$ cat config.mk
export PLATFORM = ihp-sg13g2
export DESIGN_NAME = lsu_rmw_ctrl
export DESIGN_NICKNAME = d
export VERILOG_FILES = /design/src/rtl/lsu_pkg.sv /design/src/rtl/lsu_lane_align.sv /design/src/rtl/lsu_rmw_ctrl.sv
export SDC_FILE = /design/constraint.sdc
export NUM_CORES = 1
export LEC_CHECK = 0
export BUFFER_PORTS_ARGS = -buffer_cell sg13g2_buf_4
export CAP_MARGIN = 20
export CORE_MARGIN = 24
export CORE_UTILIZATION = 58
export DETAILED_ROUTE_END_ITERATION = 16
export PLACE_DENSITY = 0.88
export SETUP_SLACK_MARGIN = 0.02
export SLEW_MARGIN = 20
export SYNTH_ARGS = -nofsm -noshare
export SYNTH_HDL_FRONTEND = slang
export SYNTH_SLANG_ARGS = --single-unit
$ cat constraint.sdc
create_clock -name clk -period 2.28 [get_ports clk]
set_clock_uncertainty 0.15 [all_clocks]
set_input_delay 0.228 -clock clk [delete_from_list [all_inputs] [get_ports clk]]
set_output_delay 0.228 -clock clk [all_outputs]
set_load 0.03 [all_outputs]
$ cat src/rtl/lsu_pkg.sv
// Shared types and request-legality helpers for the load/store RMW sequencer.
// Only word-wide (32-bit) data memory is supported.
package lsu_pkg;

  typedef enum logic [2:0] {
    S_IDLE,
    S_RD,
    S_LDCAP,
    S_MERGE,
    S_WR,
    S_RESP,
    S_ERR
  } state_t;

  localparam logic [2:0] F3_B  = 3'b000;
  localparam logic [2:0] F3_H  = 3'b001;
  localparam logic [2:0] F3_W  = 3'b010;
  localparam logic [2:0] F3_BU = 3'b100;
  localparam logic [2:0] F3_HU = 3'b101;

  function automatic logic misaligned(input logic [2:0] funct3, input logic [1:0] offset);
    logic bad;
    bad = 1'b0;
    case (funct3)
      F3_H, F3_HU: bad = offset[0];
      F3_W:        bad = (offset != 2'b00);
      default:     bad = 1'b0;
    endcase
    return bad;
  endfunction

  // Both kinds at once is illegal regardless of funct3.
  function automatic logic illegal_req(input logic is_rd, input logic is_wr,
                                       input logic [2:0] funct3, input logic [1:0] offset);
    logic bad;
    if (is_rd && is_wr)
      bad = 1'b1;
    else if (is_rd)
      bad = !(funct3 inside {F3_B, F3_H, F3_W, F3_BU, F3_HU});
    else
      bad = !(funct3 inside {F3_B, F3_H, F3_W});
    return bad || misaligned(funct3, offset);
  endfunction

endpackage

$ cat src/rtl/lsu_lane_align.sv
// Combinational lane logic: extracts/extends load data from a memory word and
// merges byte/half store data into an old word.
module lsu_lane_align
  import lsu_pkg::*;
#(
  parameter int DATA_W = 32
) (
  input  logic [DATA_W-1:0] mem_rd,
  input  logic [DATA_W-1:0] wdata,
  input  logic [1:0]        offset,
  input  logic [2:0]        funct3,
  output logic [DATA_W-1:0] load_data,
  output logic [DATA_W-1:0] merge_data
);

  function automatic logic [DATA_W-1:0] load_extend(input logic [DATA_W-1:0] word,
                                                     input logic [1:0] off,
                                                     input logic [2:0] f3);
    logic [7:0]        lane_b;
    logic [15:0]       lane_h;
    logic [DATA_W-1:0] res;
    lane_b = 8'(word >> {off, 3'b000});
    lane_h = 16'(word >> {off[1], 4'b0000});
    case (f3)
      F3_B:    res = {{(DATA_W-8){lane_b[7]}}, lane_b};
      F3_BU:   res = {{(DATA_W-8){1'b0}}, lane_b};
      F3_H:    res = {{(DATA_W-16){lane_h[15]}}, lane_h};
      F3_HU:   res = {{(DATA_W-16){1'b0}}, lane_h};
      default: res = word;
    endcase
    return res;
  endfunction

  function automatic logic [DATA_W-1:0] store_merge(input logic [DATA_W-1:0] old_word,
                                                     input logic [DATA_W-1:0] wd,
                                                     input logic [1:0] off,
                                                     input logic [2:0] f3);
    logic [DATA_W-1:0] mask;
    logic [4:0]        sh;
    sh = {off, 3'b000};
    case (f3)
      F3_B:    mask = DATA_W'(8'hFF) << sh;
      F3_H:    mask = DATA_W'(16'hFFFF) << sh;
      default: mask = '1;
    endcase
    return (old_word & ~mask) | ((wd << sh) & mask);
  endfunction

  assign load_data  = load_extend(mem_rd, offset, funct3);
  assign merge_data = store_merge(mem_rd, wdata, offset, funct3);

endmodule

$ cat src/rtl/lsu_rmw_ctrl.sv
// Load/store sequencer in front of a word-only synchronous SRAM: loads read and
// extract, SB/SH do read-modify-write, SW writes directly, bad requests error out.
module lsu_rmw_ctrl
  import lsu_pkg::*;
#(
  parameter int DM_ADDRESS = 9,
  parameter int DATA_W     = 32
) (
  input  logic                  clk,
  input  logic                  reset_n,
  input  logic                  req_valid,
  output logic                  req_ready,
  input  logic                  req_read,
  input  logic                  req_write,
  input  logic [DM_ADDRESS-1:0] req_addr,
  input  logic [2:0]            req_funct3,
  input  logic [DATA_W-1:0]     req_wdata,
  output logic                  resp_valid,
  output logic                  resp_err,
  output logic [DATA_W-1:0]     resp_rdata,
  output logic                  mem_re,
  output logic                  mem_we,
  output logic [DM_ADDRESS-1:0] mem_a,
  output logic [DATA_W-1:0]     mem_wd,
  input  logic [DATA_W-1:0]     mem_rd
);

  state_t                  state;
  logic [DM_ADDRESS-1:0]   addr_reg;
  logic [2:0]              funct3_reg;
  logic                    is_load;
  logic [DATA_W-1:0]       wd_reg;
  logic [DATA_W-1:0]       rdata_reg;
  logic [DATA_W-1:0]       load_data;
  logic [DATA_W-1:0]       merge_data;

  // wd_reg holds raw store data until MERGE overwrites it with the merged word.
  lsu_lane_align #(.DATA_W(DATA_W)) u_align (
    .mem_rd     (mem_rd),
    .wdata      (wd_reg),
    .offset     (addr_reg[1:0]),
    .funct3     (funct3_reg),
    .load_data  (load_data),
    .merge_data (merge_data)
  );

  always_ff @(posedge clk) begin
    if (!reset_n) begin
      state      <= S_IDLE;
      addr_reg   <= '0;
      funct3_reg <= '0;
      is_load    <= 1'b0;
      wd_reg     <= '0;
      rdata_reg  <= '0;
    end else begin
      case (state)
        S_IDLE: begin
          if (req_valid && (req_read || req_write)) begin
            addr_reg   <= req_addr;
            funct3_reg <= req_funct3;
            is_load    <= req_read;
            wd_reg     <= req_wdata;
            rdata_reg  <= '0;
            if (illegal_req(req_read, req_write, req_funct3, req_addr[1:0]))
              state <= S_ERR;
            else if (req_read || (req_funct3 != F3_W))
              state <= S_RD;
            else
              state <= S_WR;
          end
        end
        S_RD:    state <= is_load ? S_LDCAP : S_MERGE;
        S_LDCAP: begin
          rdata_reg <= load_data;
          state     <= S_RESP;
        end
        S_MERGE: begin
          wd_reg <= merge_data;
          state  <= S_WR;
        end
        S_WR:    state <= S_RESP;
        S_RESP:  state <= S_IDLE;
        S_ERR:   state <= S_IDLE;
        default: state <= S_IDLE;
      endcase
    end
  end

  // Memory strobes depend on state only, so req_* never reaches mem_* combinationally.
  assign req_ready  = (state == S_IDLE);
  assign mem_re     = (state == S_RD);
  assign mem_we     = (state == S_WR);
  assign mem_a      = {addr_reg[DM_ADDRESS-1:2], 2'b00};
  assign mem_wd     = wd_reg;
  assign resp_valid = (state == S_RESP) || (state == S_ERR);
  assign resp_err   = (state == S_ERR);
  assign resp_rdata = rdata_reg;

endmodule

==> reports/qor.csv, run 1 <==
stage,metric,value,unit
yosys,synth_flop_cell,dfrbpq_1,
layout,fin_nets,984,
yosys,yosysUniqueCellTypes,31,
sta,drv_fanout,1,
sta,slew-limit-headroom,0.767,
cts,cts_setup_buffers,0,
layout,design_area,13100,um2
global_route,grt_pass1_wl,42900,um
sta,worst_slew_pin_slew,0.583,ns
routing,drt-initial-drc-count,562,
cts,clock_path_buffers,2,
yosys,yosysTopAreaCell,dfrbpq_1,
global_route,grt_max_degree,17,
sta,drv_slew,0,
yosys,synth_cells,603,
cts,insertion_delay,0.34,ns
placed_design,dpl.cell_count,837,
setup_path,critPathMaxFanout,8,
setup_path,critical_path_required,2.35,ns
routing,firstDrtPassIters,5,
power_and_ir_drop,p_per_area,460,nW/um2
cts,clock-sinks,80,
yosys,yosysSeqAreaShare,0.424,
floorplanning,io_pins,159,
placed_design,placed_cell_area,11900,um2
placed_design,portBuffers,156,
sta,min_period,1.90,ns
power_and_ir_drop,pwr-share-seq,0.441,
layout,final_layout_size_suffix_gt1_frac,0.214,
yosys,synth-seq-cells,80,
setup_path,rrSetupSlack,0.39,ns
global_route,grt_pass1_vias,5533,
yosys,synth.most_common_cell,nand2_1,
routing,drt.antenna.violating_nets,0,
global_route,overflow,0,
layout,regArea,3920,um2
yosys,ys_warn_count,1,
power_and_ir_drop,clockPowerShare,0.153,
sta,setup_slack,0.376,ns
placed_design,gp_congestion,0.573,
layout,fill_cells,500,
cts,clk_root_buffer_cell,buf_4,
cts,cts_resized,0,
sta,hold_viol,0,
layout,layout.cells.non_filler,901,
job,maxCapViolCount,0,
cts,clk_pin_slew_worst_paths,0.03,ns
placed_design,post-place-ws,0.602,ns
power_and_ir_drop,total_power,0.00600,W
floorplanning,initial_utilization,0.605,
sta,fin_setup_tns,0,ns
power_and_ir_drop,sw_frac_of_total,0.334,
routing,vias,5775,
sta,min_period_over_period,0.835,
outcome,violations,max-fanout violations,
setup_path,end_kind,flop,
yosys,synth_top_area_frac,0.424,
global_route,antenna_found_initial,0,
layout,insertedDiodeCount,0,
routing,drc,0,
yosys,yosys-top-cells-count,"nand2_1, dfrbpq_1, a21oi_1",
sta,setup_viol,0,
floorplanning,die_w,174,um
power_and_ir_drop,vdd_drop_max,9.08,mV
floorplanning,dieArea,30400,um2
yosys,synth_top_cells_by_area,"dfrbpq_1, mux2_1, nand2_1, a21oi_1, o21ai_1",
setup_path,startpoint_type,input pin,
outcome,status,"complete, but fails checks",
sta,rsz0062_at_grt,no,
setup_path,timing_worst_setup_path_type,input pin to flop,
floorplanning,rows,32,
floorplanning,core_area,15300,um2
floorplanning,dieHeight,174,um
power_and_ir_drop,p_int,0.00400,W
yosys,avgSynthCellArea,15.3,um2
sta,max_freq,0.525,GHz
placed_design,post-dp-hpwl,21000,um
hold_path,worstHoldPathType,input pin to flop,
cts,hold_buffers,46,
power_and_ir_drop,p_sw,0.00200,W
routing,via_per_inst,6.41,
setup_path,cp.arrival,1.97,ns
floorplanning,num_tap_cells,0,
cts,htree_levels,4,
routing,wl,29100,um
global_route,track_usage,0.127,
layout,syn_to_final_growth,41.2,%
cts,tritoncts,done,
power_and_ir_drop,p_comb_frac,0.406,
yosys,syn-cell-area,9240,um2
power_and_ir_drop,p_leak,265,nW
cts,cts_buffers,17,
layout,multiInputGateArea,4580,um2
routing,wire_per_inst,32.3,um
==> cell families (layout without fill, tap and decap cells) <==
group           Yosys count  in the layout  share of synthesized area
other cells               2             82                    0.00157
compound gates          205            205                      0.239
simple gates            202            202                      0.188
flops                    80             80                      0.424
buf+inv                  79            297                     0.0791
mux                      35             35                     0.0687
==> worst max-delay path: stages <==
cell           delay, ns
dlygate4sd3_1       0.36
buf_4               0.11
o21ai_1             0.14
nor3_2              0.26
nor2_2              0.19
a22oi_1             0.16
a21oi_1             0.12
dlygate4sd3_1       0.40
==> metal layers <==
layer,wire length (um),track usage
Metal3,11200,0.168
Metal5,38,0
Metal4,3070,0.0186
Metal2,14700,0.343
==> cell type report <==
| type | instances | area share |
|---|---|---|
| repair buffers | 266 | 0.267 |
| inverters | 14 | 0.00584 |
| flip-flops and latches | 80 | 0.300 |
| clock buffers | 17 | 0.0300 |
| tie cells | 82 | 0.0456 |
| multi-input cells | 442 | 0.351 |
==> stage by stage <==
step	hold WS [ns]	util
floorplan	0.126	-
global placement	0.140	0.779
detailed placement	0.145	0.779
CTS	0.0107	0.854
global route	0.00256	0.855
finish	0.0242	0.855
==> cells in the final DEF (no fill, tap or decap), types with 15 or more instances in the layout <==
master,n
a221oi_1,24
buf_1,63
mux2_1,35
nand2b_1,15
buf_4,157
dlygate4sd3_1,47
a21o_1,32
a21oi_1,66
o21ai_1,48
a22oi_1,24
nor2_1,30
dfrbpq_1,80
nand2_1,83
buf_8,16
tiehi,80
==> path summary, 6_finish.rpt <==
path,startpoint,end,depth (start not counted)
worst max-delay path,req_read,mem_wd[6]$_SDFFE_PN0P_,8
worst min-delay path,mem_rd[20],resp_rdata[20]$_SDFFE_PN0P_,4
worst max register to register,state[1]$_SDFFE_PN0P_,mem_wd[6]$_SDFFE_PN0P_,5
worst min register to register,addr_reg[8]$_SDFFE_PN0P_,addr_reg[8]$_SDFFE_PN0P_,2
==> power by group through the flow <==
stage	Combinational, W	Clock [W]	Sequential, W
floorplan	0.00132	0	0.00285
global placement	0.00222	0	0.00263
detailed placement	0.00228	0	0.00265
CTS	0.00237	0.000904	0.00263
global route	0.00261	0.000984	0.00267
finish	0.00244	0.000918	0.00264
Power figures use the tool's default switching activity.
==> run 2, diff against run 1 <==
--- a/config.mk
+++ b/config.mk
@@ -8,9 +8,9 @@
 export BUFFER_PORTS_ARGS = -buffer_cell sg13g2_buf_4
 export CAP_MARGIN = 20
 export CORE_MARGIN = 24
-export CORE_UTILIZATION = 58
+export CORE_UTILIZATION = 49
 export DETAILED_ROUTE_END_ITERATION = 16
-export PLACE_DENSITY = 0.88
+export PLACE_DENSITY = 0.79
 export SETUP_SLACK_MARGIN = 0.02
 export SLEW_MARGIN = 20
 export SYNTH_ARGS = -nofsm -noshare
==> constraint.sdc (replaced) <==
create_clock -name clk -period 1.6 [get_ports clk]
set_clock_uncertainty 0.15 [all_clocks]
set_input_delay 0.16 -clock clk [delete_from_list [all_inputs] [get_ports clk]]
set_output_delay 0.16 -clock clk [all_outputs]
set_load 0.03 [all_outputs]
==> run 2 against run 1 <==
- the flow still finishes with violations (max-fanout violations)
- total power is 43% higher
- cell area up 4.9%
- sequential share of layout area down 1.4 points
- critical path type unchanged
- largest cell class unchanged
==> reports/qor.csv, run 2 (synthesized netlist as in run 1, its figures left out) <==
stage,metric,value,unit
placed_design,post-dp-hpwl,21900,um
global_route,grt_max_degree,17,
sta,hold_viol,0,
routing,wire_per_inst,29.8,um
sta,fin_setup_tns,0,ns
sta,holdWs,0.0801,ns
job,maxCapViolCount,0,
floorplanning,num_tap_cells,0,
floorplanning,dieArea,34400,um2
sta,max_freq,0.671,GHz
placed_design,gp_congestion,0.528,
cts,insertion_delay,0.33,ns
layout,final_layout_size_suffix_gt1_frac,0.217,
floorplanning,die_w,185,um
placed_design,dpl.cell_count,846,
setup_path,crit_family,buffers and inverters,
setup_path,cp.arrival,1.56,ns
placed_design,portBuffers,156,
power_and_ir_drop,p_leak,405,nW
power_and_ir_drop,p_per_area,625,nW/um2
sta,min_period_over_period,0.932,
sta,drv_fanout,1,
power_and_ir_drop,vdd_drop_max,8.97,mV
setup_path,path_cells,dlygate4sd3_1 > buf_4 > o21ai_1 > nor2b_1 > nor3_1 > nor2_2 > buf_1 > a21o_1,
sta,min_period,1.49,ns
floorplanning,initial_utilization,0.509,
cts,tritoncts,done,
sta,drv_slew,0,
floorplanning,core_area,18200,um2
cts,clock_path_buffers,2,
outcome,status,"complete, but fails checks",
setup_path,cp_num_buf_inv,3,
setup_path,worst_path_max_delay_cell,dlygate4sd3_1,
global_route,grt_pass1_vias,5528,
floorplanning,rows,35,
cts,clk_pin_slew_worst_paths,0.03,ns
sta,rsz0062_at_grt,no,
layout,fin_nets,1026,
setup_path,timing_worst_setup_path_type,input pin to flop,
setup_path,critPathMaxFanout,8,
routing,vias,5666,
layout,syn_to_final_growth,48.0,%
sta,setup_viol,0,
routing,drt.antenna.violating_nets,0,
routing,drt-initial-drc-count,535,
outcome,violations,max-fanout violations,
routing,via_per_inst,6.01,
floorplanning,io_pins,159,
setup_path,end_kind,flop,
cts,htree_levels,4,
cts,clock-sinks,80,
global_route,grt_pass1_wl,41600,um
cts,cts_buffers,17,
setup_path,max_stage_delay,0.36,ns
layout,final_common_cell,buf_4,
routing,drc,0,
cts,clk_root_buffer_cell,buf_4,
layout,final_cell_mix,"buf_4, nand2_1, dfrbpq_1, tiehi, dlygate4sd3_1",
power_and_ir_drop,total_power,0.00856,W
layout,layout.cells.non_filler,943,
routing,wl,28100,um
setup_path,startpoint_type,input pin,
sta,slew-limit-headroom,0.877,
global_route,antenna_found_initial,0,
routing,firstDrtPassIters,5,
layout,insertedDiodeCount,0,
setup_path,critical_path_required,1.67,ns
global_route,track_usage,0.109,
global_route,overflow,0,
hold_path,worstHoldPathType,input pin to flop,
sta,worst_slew_pin_slew,0.307,ns
floorplanning,dieHeight,185,um
==> run 2: layer usage <==
metal   global-route usage  vias to the layer above  wire length (um)
Metal1                   -                     2781                 -
Metal2               0.286                     2623             14800
Metal3               0.159                      256             11600
Metal4             0.00644                        6              1650
Metal5                   0                        -                39
==> run 2: layout make-up <==
type	instances	area (um2)
sequential	80	3920
tie	82	595
clock buffer	17	392
fill	763	4480
multi-input combinational	442	4580
inverter	14	76.2
timing repair buffer	308	4120
==> run 2: worst paths after layout <==
kind | from | slack [ns] | end | cells past startpoint
setup / recovery | req_read | 0.11 | resp_rdata[28]$_SDFFE_PN0P_ | 8
hold / removal | req_valid | 0.08 | state[2]$_SDFFE_PN0P_ | 4
setup reg to reg | addr_reg[0]$_SDFFE_PN0P_ | 0.12 | mem_wd[8]$_SDFFE_PN0P_ | 8
hold reg to reg | addr_reg[2]$_SDFFE_PN0P_ | 0.16 | addr_reg[2]$_SDFFE_PN0P_ | 2
==> run 2: what timing repair did <==
item,in CTS,in global routing
hold buffers,78,0
hold endpoints to repair,68,0
setup endpoints to repair,0,13
setup buffers,0,3
gates resized for setup,0,3
==> run 2: power by group <==
part,switching (W),internal (W)
sequential,0.000304,0.00346
clock,0.000541,0.000753
combinational,0.00195,0.00155
total,0.00279,0.00577
==> run 2: worst reg2reg max path, stage delays in order, from the launching register on <==
cell and delay, ns:
dfrbpq_1 0.27, buf_2 0.16, buf_1 0.16, buf_1 0.18, nand2_1 0.08, a21oi_1 0.08, mux2_1 0.11, nor2_1 0.04
nor3_1 0.11
==> run 2: per-stage QoR <==
| step | utilization | worst slack [ns] | instance area, um2 |
|---|---|---|---|
| final | 0.753 | 0.109 | 13700 |
| after global routing | 0.753 | 0.0268 | 13700 |
| after CTS | 0.752 | 0.0628 | 13700 |
| after detailed placement | 0.660 | 0.0870 | 12000 |
| after global placement | 0.660 | 0.159 | 12000 |
| after floorplan | - | 0.323 | 9820 |
==> run 3, diff against run 2 <==
--- a/config.mk
+++ b/config.mk
@@ -9,7 +9,9 @@
 export CAP_MARGIN = 20
 export CORE_MARGIN = 24
 export CORE_UTILIZATION = 49
+export CTS_CLUSTER_DIAMETER = 150
 export DETAILED_ROUTE_END_ITERATION = 16
+export HOLD_SLACK_MARGIN = 0.02
 export PLACE_DENSITY = 0.79
 export SETUP_SLACK_MARGIN = 0.02
 export SLEW_MARGIN = 20
==> constraint.sdc (replaced) <==
create_clock -name clk -period 1.6 [get_ports clk]
set_clock_uncertainty 0.15 [all_clocks]
set_input_delay 0.24 -clock clk [delete_from_list [all_inputs] [get_ports clk]]
set_output_delay 0.24 -clock clk [all_outputs]
set_load 0.03 [all_outputs]
==> run 3 against run 2 <==
- the run still ends with max-fanout violations unresolved
- register-to-register slack hardly changed
- clock power is essentially flat
- die area stayed put
- count of clock-buffer cells in the layout is the same
- sequential share of layout area increased by 0.95 points
- via count decreased by 2.7%
- sequential power about the same
- non-clock buffer count shrank 25
- utilization fell by 2.4 points
- hold slack got worse by 0.038 ns
- setup slack improved by 0.024 ns
- final cell count decreased by 2.7%
- critical endpoint is now mem_wd[13]$_SDFFE_PN0P_
- highest routed layer unchanged
==> reports/qor.csv, run 3 (synthesized netlist as in run 1, its figures left out) <==
stage,metric,value,unit
power_and_ir_drop,pwr-share-seq,0.440,
cts,htree_levels,4,
floorplanning,num_tap_cells,0,
layout,design_area,13200,um2
sta,min_period_over_period,0.917,
cts,clock-sinks,80,
sta,slew-limit-headroom,0.828,
global_route,track_usage,0.108,
sta,max_freq,0.681,GHz
power_and_ir_drop,clockPowerShare,0.151,
routing,firstDrtPassIters,5,
routing,wl,27900,um
layout,layout.cells.non_filler,918,
routing,drt-initial-drc-count,374,
floorplanning,core_area,18200,um2
outcome,violations,max-fanout violations,
cts,tritoncts,done,
placed_design,placed_cell_area,12000,um2
layout,syn_to_final_growth,43.3,%
setup_path,cp.arrival,1.52,ns
global_route,overflow,0,
setup_path,end_kind,flop,
layout,insertedDiodeCount,0,
setup_path,startpoint_type,flop,
setup_path,critical_path_required,1.66,ns
power_and_ir_drop,p_leak,418,nW
routing,drt.antenna.violating_nets,0,
floorplanning,io_pins,159,
sta,min_period,1.47,ns
floorplanning,dieArea,34400,um2
sta,drv_slew,0,
sta,worst_slew_pin_slew,0.430,ns
placed_design,post-dp-hpwl,22200,um
sta,setup_viol,0,
sta,drv_fanout,1,
cts,cts_buffers,17,
outcome,status,"complete, but fails checks",
routing,via_per_inst,6.00,
floorplanning,initial_utilization,0.509,
cts,clk_root_buffer_cell,buf_4,
placed_design,gp_congestion,0.530,
floorplanning,die_w,185,um
power_and_ir_drop,p_comb_frac,0.408,
placed_design,portBuffers,156,
routing,drc,0,
layout,final_layout_size_suffix_gt1_frac,0.227,
power_and_ir_drop,p_sw,0.00280,W
cts,clock_path_buffers,2,
sta,fin_setup_tns,0,ns
power_and_ir_drop,vdd_drop_max,14.4,mV
placed_design,dpl.cell_count,848,
routing,vias,5511,
power_and_ir_drop,p_per_area,646,nW/um2
global_route,grt_pass1_vias,5417,
routing,wire_per_inst,30.4,um
floorplanning,dieHeight,185,um
power_and_ir_drop,total_power,0.00856,W
sta,hold_viol,0,
job,maxCapViolCount,0,
hold_path,worstHoldPathType,input pin to flop,
layout,final_common_cell,buf_4,
setup_path,critPathMaxFanout,8,
cts,insertion_delay,0.33,ns
sta,rsz0062_at_grt,no,
setup_path,timing_worst_setup_path_type,flop to flop,
cts,clk_pin_slew_worst_paths,0.04,ns
layout,final_cell_mix,"buf_4, nand2_1, dfrbpq_1, tiehi",
global_route,antenna_found_initial,0,
layout,fin_nets,1001,
power_and_ir_drop,p_int,0.00576,W
floorplanning,rows,35,
power_and_ir_drop,sw_frac_of_total,0.327,
global_route,grt_pass1_wl,41100,um
global_route,grt_max_degree,17,
==> run 3: timing repair <==
item	CTS	global route
hold endpoints to repair	37	1
endpoints found under the setup margin	0	18
setup buffers	0	7
gates resized for setup	0	4
hold buffers	45	1
==> run 3: final cells by class <==
cell class / instances / area (um2)
Clock buffer: 17 / 392
Fill cell: 807 / 4920
Inverter: 14 / 76.2
Multi-Input combinational cell: 442 / 4580
Sequential cell: 80 / 3920
Tie cell: 82 / 595
Timing Repair Buffer: 283 / 3690
==> run 3: through the flow <==
step                worst slack, ns  utilization  hold WS [ns]
global placement             0.0708        0.663         0.140
floorplan                     0.323            -         0.126
finish                        0.132        0.729        0.0421
global route                 0.0283        0.729        0.0206
CTS                          0.0311        0.725        0.0260
detailed placement           0.0125        0.663         0.146
==> run 3: per-layer routing <==
metal	vias to the layer above	track usage	wire length [um]
Metal1	2721	-	-
Metal2	2545	0.282	14500
Metal3	241	0.160	11800
Metal4	4	0.00421	1580
Metal5	-	0	3
==> run 3: critical path, cell delays in order (launching register included) <==
cell and delay, ns:
dfrbpq_1 0.24, or2_1 0.17, nor3_2 0.16, buf_1 0.17, buf_4 0.16, mux2_1 0.17
nor2_1 0.07, nor3_1 0.05
==> run 3: power groups by stage <==
stage / clock, W / combinational, W / sequential, W
2_1_floorplan: 0 / 0.00188 / 0.00406
3_3_place_gp: 0 / 0.00327 / 0.00377
3_5_place_dp: 0 / 0.00335 / 0.00380
4_1_cts: 0.00131 / 0.00344 / 0.00377
5_1_grt: 0.00138 / 0.00377 / 0.00382
6_report: 0.00130 / 0.00350 / 0.00377
==> run 3: path summary, 6_finish.rpt <==
path	start	to	slack, ns	cells past startpoint
max	state[1]$_SDFFE_PN0P_	mem_wd[13]$_SDFFE_PN0P_	0.13	7
min	mem_rd[13]	resp_rdata[13]$_SDFFE_PN0P_	0.04	3
max reg2reg	state[1]$_SDFFE_PN0P_	mem_wd[13]$_SDFFE_PN0P_	0.13	7
min reg2reg	addr_reg[3]$_SDFFE_PN0P_	addr_reg[3]$_SDFFE_PN0P_	0.16	2
